<file path="config.mk">
export PLATFORM = asap7
export DESIGN_NAME = dmac_ioregister_arbiter
export DESIGN_NICKNAME = d
export VERILOG_FILES = /design/src/rtl/dmac_ioregister_arbiter.sv
export SDC_FILE = /design/constraint.sdc
export NUM_CORES = 1
export LEC_CHECK = 0
export ABC_CLOCK_PERIOD_IN_PS = 640
export BUFFER_PORTS_ARGS = -buffer_cell BUFx2_ASAP7_75t_R
export CORE_AREA = 1 1 15.4 15.6
export CORNER = WC
export CTS_BUF_LIST = BUFx16f_ASAP7_75t_R
export DETAILED_ROUTE_END_ITERATION = 12
export DIE_AREA = 0 0 16.4 16.6
export SLEW_MARGIN = 20
export SYNTH_ARGS = -nofsm -noshare
export SYNTH_HDL_FRONTEND = slang
export SYNTH_SLANG_ARGS = --single-unit
</file>
<file path="constraint.sdc">
# times in ps, capacitances in fF
create_clock -name CLK -period 640 [get_ports CLK]
set_input_delay 128 -clock CLK [delete_from_list [all_inputs] [get_ports CLK]]
set_output_delay 128 -clock CLK [all_outputs]
set_load 10 [all_outputs]
</file>
<file path="src/rtl/dmac_ioregister_arbiter.sv">
`default_nettype none
// ============================================================================
//  Module   : dmac_ioregister_arbiter
//  Purpose  : Two-master round-robin burst arbiter in front of the single
//             bus-side burst port of the DMAC I/O register block. A grant is
//             taken per burst command and held until the final data beat,
//             which is located by an internal beat counter. rlast towards
//             the masters comes from that counter. A master wlast that
//             disagrees with the counter raises a sticky error flag.
//  Revision : 1.0 - initial release
// ============================================================================
module dmac_ioregister_arbiter #(
  parameter int W_D     = 32,
  parameter int W_EXT_A = 32,
  parameter int W_BLEN  = 8
) (
  input  logic                 CLK,
  input  logic                 RST,
  // master 0
  input  logic                 m0_awvalid,
  input  logic [W_EXT_A-1:0]   m0_awaddr,
  input  logic [W_BLEN-1:0]    m0_awlen,
  output logic                 m0_awready,
  input  logic                 m0_wvalid,
  input  logic [W_D-1:0]       m0_wdata,
  input  logic [W_D/8-1:0]     m0_wstrb,
  input  logic                 m0_wlast,
  output logic                 m0_wready,
  input  logic                 m0_arvalid,
  input  logic [W_EXT_A-1:0]   m0_araddr,
  input  logic [W_BLEN-1:0]    m0_arlen,
  output logic                 m0_arready,
  output logic                 m0_rvalid,
  output logic [W_D-1:0]       m0_rdata,
  output logic                 m0_rlast,
  input  logic                 m0_rready,
  // master 1
  input  logic                 m1_awvalid,
  input  logic [W_EXT_A-1:0]   m1_awaddr,
  input  logic [W_BLEN-1:0]    m1_awlen,
  output logic                 m1_awready,
  input  logic                 m1_wvalid,
  input  logic [W_D-1:0]       m1_wdata,
  input  logic [W_D/8-1:0]     m1_wstrb,
  input  logic                 m1_wlast,
  output logic                 m1_wready,
  input  logic                 m1_arvalid,
  input  logic [W_EXT_A-1:0]   m1_araddr,
  input  logic [W_BLEN-1:0]    m1_arlen,
  output logic                 m1_arready,
  output logic                 m1_rvalid,
  output logic [W_D-1:0]       m1_rdata,
  output logic                 m1_rlast,
  input  logic                 m1_rready,
  // shared bus-side port
  output logic                 io_awvalid,
  output logic [W_EXT_A-1:0]   io_awaddr,
  output logic [W_BLEN-1:0]    io_awlen,
  input  logic                 io_awready,
  output logic                 io_wvalid,
  output logic [W_D-1:0]       io_wdata,
  output logic [W_D/8-1:0]     io_wstrb,
  output logic                 io_wlast,
  input  logic                 io_wready,
  output logic                 io_arvalid,
  output logic [W_EXT_A-1:0]   io_araddr,
  output logic [W_BLEN-1:0]    io_arlen,
  input  logic                 io_arready,
  input  logic                 io_rvalid,
  input  logic [W_D-1:0]       io_rdata,
  input  logic                 io_rlast,
  output logic                 io_rready,
  // status
  output logic                 err
);

  localparam logic [2:0] S_IDLE  = 3'd0;
  localparam logic [2:0] S_WADDR = 3'd1;
  localparam logic [2:0] S_RADDR = 3'd2;
  localparam logic [2:0] S_WDATA = 3'd3;
  localparam logic [2:0] S_RDATA = 3'd4;

  localparam logic [W_BLEN:0] CNT_ONE = {{W_BLEN{1'b0}}, 1'b1};

  logic [2:0]      state_q,   state_d;
  logic            grant_m_q, grant_m_d;   // granted master index
  logic            rr_q,      rr_d;        // master that has priority next
  logic [W_BLEN:0] cnt_q,     cnt_d;       // beats still to transfer
  logic            err_q,     err_d;

  // Granted-master view of every master-side channel
  logic               w_awvalid;
  logic [W_EXT_A-1:0] w_awaddr;
  logic [W_BLEN-1:0]  w_awlen;
  logic               w_wvalid;
  logic [W_D-1:0]     w_wdata;
  logic [W_D/8-1:0]   w_wstrb;
  logic               w_wlast;
  logic               w_arvalid;
  logic [W_EXT_A-1:0] w_araddr;
  logic [W_BLEN-1:0]  w_arlen;
  logic               w_rready;

  logic w_req0, w_req1, w_pick, w_pick_aw;
  logic w_aw_hs, w_ar_hs, w_w_hs, w_r_hs;
  logic w_last_beat;

  // The bus returns its own rlast, but the burst end is taken from the counter
  logic w_unused_io_rlast;
  assign w_unused_io_rlast = io_rlast;

  // Channel muxes driven purely by the registered grant
  assign w_awvalid = grant_m_q ? m1_awvalid : m0_awvalid;
  assign w_awaddr  = grant_m_q ? m1_awaddr  : m0_awaddr;
  assign w_awlen   = grant_m_q ? m1_awlen   : m0_awlen;
  assign w_wvalid  = grant_m_q ? m1_wvalid  : m0_wvalid;
  assign w_wdata   = grant_m_q ? m1_wdata   : m0_wdata;
  assign w_wstrb   = grant_m_q ? m1_wstrb   : m0_wstrb;
  assign w_wlast   = grant_m_q ? m1_wlast   : m0_wlast;
  assign w_arvalid = grant_m_q ? m1_arvalid : m0_arvalid;
  assign w_araddr  = grant_m_q ? m1_araddr  : m0_araddr;
  assign w_arlen   = grant_m_q ? m1_arlen   : m0_arlen;
  assign w_rready  = grant_m_q ? m1_rready  : m0_rready;

  // Arbitration: the rr master wins if it asks, otherwise the other one;
  // inside the winner a write command beats a read command.
  assign w_req0    = m0_awvalid | m0_arvalid;
  assign w_req1    = m1_awvalid | m1_arvalid;
  assign w_pick    = rr_q ? w_req1 : ~w_req0;
  assign w_pick_aw = w_pick ? m1_awvalid : m0_awvalid;

  // Handshakes on the shared port, qualified by state
  assign w_aw_hs     = (state_q == S_WADDR) && w_awvalid && io_awready;
  assign w_ar_hs     = (state_q == S_RADDR) && w_arvalid && io_arready;
  assign w_w_hs      = (state_q == S_WDATA) && w_wvalid  && io_wready;
  assign w_r_hs      = (state_q == S_RDATA) && io_rvalid && w_rready;
  assign w_last_beat = (cnt_q == CNT_ONE);

  // State register
  always_ff @(posedge CLK) begin
    if (RST) begin
      state_q <= S_IDLE;
    end else begin
      state_q <= state_d;
    end
  end

  // Grant, round-robin pointer, beat counter and sticky error registers
  always_ff @(posedge CLK) begin
    if (RST) begin
      grant_m_q <= 1'b0;
      rr_q      <= 1'b0;
      cnt_q     <= '0;
      err_q     <= 1'b0;
    end else begin
      grant_m_q <= grant_m_d;
      rr_q      <= rr_d;
      cnt_q     <= cnt_d;
      err_q     <= err_d;
    end
  end

  // Next-state and register update logic
  always_comb begin
    state_d   = state_q;
    grant_m_d = grant_m_q;
    rr_d      = rr_q;
    cnt_d     = cnt_q;
    err_d     = err_q;
    case (state_q)
      S_IDLE: begin
        if (w_req0 || w_req1) begin
          grant_m_d = w_pick;
          state_d   = w_pick_aw ? S_WADDR : S_RADDR;
        end
      end
      S_WADDR: begin
        if (w_aw_hs) begin
          cnt_d   = {1'b0, w_awlen} + CNT_ONE;
          state_d = S_WDATA;
        end
      end
      S_RADDR: begin
        if (w_ar_hs) begin
          cnt_d   = {1'b0, w_arlen} + CNT_ONE;
          state_d = S_RDATA;
        end
      end
      S_WDATA: begin
        if (w_w_hs) begin
          cnt_d = cnt_q - CNT_ONE;
          // Burst length is owned by the counter; wlast is only cross-checked
          if (w_wlast != w_last_beat) begin
            err_d = 1'b1;
          end
          if (w_last_beat) begin
            state_d = S_IDLE;
            rr_d    = ~grant_m_q;
          end
        end
      end
      S_RDATA: begin
        if (w_r_hs) begin
          cnt_d = cnt_q - CNT_ONE;
          if (w_last_beat) begin
            state_d = S_IDLE;
            rr_d    = ~grant_m_q;
          end
        end
      end
      default: begin
        state_d = S_IDLE;
      end
    endcase
  end

  // Output decode: shared port from the granted master, handshakes back to it only
  always_comb begin
    io_awvalid = (state_q == S_WADDR) && w_awvalid;
    io_awaddr  = w_awaddr;
    io_awlen   = w_awlen;
    io_arvalid = (state_q == S_RADDR) && w_arvalid;
    io_araddr  = w_araddr;
    io_arlen   = w_arlen;
    io_wvalid  = (state_q == S_WDATA) && w_wvalid;
    io_wdata   = w_wdata;
    io_wstrb   = w_wstrb;
    io_wlast   = w_wlast;
    io_rready  = (state_q == S_RDATA) && w_rready;

    m0_awready = (state_q == S_WADDR) && !grant_m_q && io_awready;
    m1_awready = (state_q == S_WADDR) &&  grant_m_q && io_awready;
    m0_arready = (state_q == S_RADDR) && !grant_m_q && io_arready;
    m1_arready = (state_q == S_RADDR) &&  grant_m_q && io_arready;
    m0_wready  = (state_q == S_WDATA) && !grant_m_q && io_wready;
    m1_wready  = (state_q == S_WDATA) &&  grant_m_q && io_wready;
    m0_rvalid  = (state_q == S_RDATA) && !grant_m_q && io_rvalid;
    m1_rvalid  = (state_q == S_RDATA) &&  grant_m_q && io_rvalid;
    m0_rlast   = (state_q == S_RDATA) && !grant_m_q && w_last_beat;
    m1_rlast   = (state_q == S_RDATA) &&  grant_m_q && w_last_beat;
    m0_rdata   = io_rdata;
    m1_rdata   = io_rdata;

    err        = err_q;
  end

endmodule
`default_nettype wire

</file>
==> summary.txt <==
status: finished clean
Max FO, Critical Path: 69
diode count: 0
Worst Hold End: cnt_q[8]
Yosys reg bits: 15
multi-input logic area: 37.11 µm²
Setup violations, final: 0
clk buf depth: 2
critical path type: register to output pin
Max Slew Vio Count: 0
Lkg Pwr: 906.5 nW
Adder-Cell Fraction of Synth Area: 0
Die ar.: 272.2 µm²
first-pass GRT wire length: 3.324 mm
DR iter-0 viols: 126
Post-Place Cell Area: 73.41 µm²
Clock Skew: 1.770 ps
WHS Path Cells: 2
WL M4: 534 µm
Worst EP arrival: 470 ps
Worst R2R Start: grant_m_q
GP Congestion: 0.5946
commonest non-fill, non-tap cell in the layout: BUFx2
setup bufs post-CTS: 0
Layout area overhead: 45.77%
Startpoint Class: register
reg-to-reg endpoint: cnt_q[5]
Core Footprint: 205.5 µm²
Fill cells: 1,114
RSZ-0062 raised after global routing: no
Vias: 5,862
Compound-Gate Fraction of Synth Area: 0.3238
PwrDens: 9343 mW/mm²
share of cells above drive strength 1: 0.7143
WL final: 2.340 mm
most frequent cells in the layout: 381 x BUFx2, 139 x AND2x2, 132 x AO21x1
ys async rst share: 0
Mapped Area: 51.06 µm²
library cells used by synthesis: 31
Fin Hold WS: 98.64 ps
GRT overflow: 0
vias per cell: 6.386
Primary FF master, synth: DFFHQNx1
Die W: 16.40 µm
Sequential Area: 4.403 µm²
FMAX: 1672 MHz
CTS Buf Count: 3
post-CTS sizing: 0
fin nets: 1,094
port buffer count: 379
row cnt: 53
die span in y: 16.60 µm
Sink Count: 15
Tmin final: 598.2 ps
Cells after Synth: 542
worst slew pin tran: 207.7 ps
M3 WL: 797 µm
CTS tree: built
Slew Limit Headroom: 0.3511
worst-skew pair later-pin latency: 50 ps
vias in the first global route: 5,738
VDD IR max: 0.001981 V
wl on M2: 697 µm
TNS Setup: 0 ps
combinational family with the most area after synthesis: simple AND/OR/NAND/NOR gates
Final Cell Area: 74.43 µm²
synth warn: 1
Req. time, crit path: 512 ps
clock root cell: BUFx16f
post-route ant nets: 0
Register-to-Register Setup Slack: 96 ps
final worst path period share: 0.9348
final hold viol count: 0
post-synthesis average cell area: 0.09420 µm²
sequential area share after synthesis: 0.08567
min-delay worst type: primary input to register
max-cap viol count: 0
simple-gate area share of the yosys netlist: 0.3684
clock slew seen by the registers of the worst setup and hold paths: 13 ps
First-pass DRT Iterations: 4
io pins: 477
pin count of the biggest net entering global routing: 87
Reg2Reg Depth: 8
H-Tree Level Count: 1
HPWL after DPL: 2.075 mm
xor/xnor share of the synthesized area: 0.03455
initial core utilization: 0.2484
routed len/inst: 2.549 µm
min-delay src: RST
CTS Hold Bufs: 0
Crit. End Element: output pin
DRC errors left: 0
Syn Nets: 823
gr usage total: 0.09939
==> cells by family after synthesis <==
logic type,Yosys count
AND/OR/NAND/NOR,211
AO/OA/AOI/OAI,174
buffers and inverters,131
flip-flops,15
XOR/XNOR,11
==> flip-flops by register name, summed over array words and instances, names as in the netlist <==
signal	flops
state_q	3
grant_m_q	1
rr_q	1
cnt_q	9
err	1
==> worst max-delay path, cell delays in order (launching register included) <==
cell and delay [ps]:
DFFHQNx3 115, INVx4 70, BUFx6f 80, AO21x1 53, BUFx2 62
==> synthesized netlist by cell type, types with 2 or more instances <==
cell type / n / share of area
OR2x2: 9 / 0.015
AND2x2: 139 / 0.24
OR3x1: 8 / 0.014
NAND2x1: 14 / 0.024
INVx1: 12 / 0.010
OR4x1: 2 / 0.0040
BUFx6f: 4 / 0.011
OA21x2: 9 / 0.018
AO21x2: 2 / 0.0040
AOI21x1: 4 / 0.0091
XNOR2x2: 9 / 0.028
AND3x1: 27 / 0.046
DFFHQNx1: 15 / 0.086
OAI21x1: 8 / 0.018
BUFx3: 5 / 0.0086
NAND3x1: 2 / 0.0063
BUFx2: 109 / 0.16
XOR2x2: 2 / 0.0063
OA211x2: 14 / 0.032
NOR2x1: 3 / 0.0051
AND4x1: 4 / 0.0080
AO21x1: 132 / 0.23
==> layer usage <==
layer,global-route usage,part of all wire,vias to the layer above
M7,0,0,-
M6,0.008038,0.0077,0
M5,0.06827,0.12,25
M4,0.1136,0.23,350
M3,0.1444,0.34,534
M2,0.1747,0.30,2669
M1,-,-,2284
==> worst max-delay path by stage <==
stage / startpoint / endpoint / slack, ps / cells after the start
floorplan: grant_m_q / m1_arready / 61 / 7
global placement: grant_m_q / cnt_q[5] / 88 / 8
detailed placement: grant_m_q / cnt_q[5] / 89 / 8
CTS: grant_m_q / io_awaddr[12] / 58 / 4
global route: grant_m_q / io_awaddr[12] / 38 / 4
finish: grant_m_q / io_awaddr[12] / 42 / 4
==> power by group <==
group | switching [mW] | leakage [nW] | internal (mW) | total (mW)
sequential | 0.00989 | 41.9 | 0.0362 | 0.0461
clock | 0.00967 | 21.9 | 0.0256 | 0.0353
combinational | 0.389 | 843 | 0.224 | 0.614
total | 0.408 | 907 | 0.286 | 0.695
==> area by class of cell <==
| cell class | instances | area share |
|---|---|---|
| tap | 106 | 0.04153 |
| multi-input combinational | 396 | 0.4985 |
| clock buffer | 3 | 0.01293 |
| timing repair buffer | 384 | 0.3783 |
| clock inverter | 1 | 0.0007835 |
| inverter | 13 | 0.008815 |
| sequential | 15 | 0.05916 |
==> stage by stage <==
step                instances  total power [mW]  setup WS [ps]  utilization
finish                    918            0.6954          41.76       0.3621
global route              918            0.7164          38.22       0.3621
detailed placement        914            0.6618          88.91       0.3571
floorplan                 542            0.5940          61.43            -
global placement          914            0.6618          88.41       0.3571
CTS                       918            0.6983          57.61       0.3621
Power figures use the tool's default switching activity.
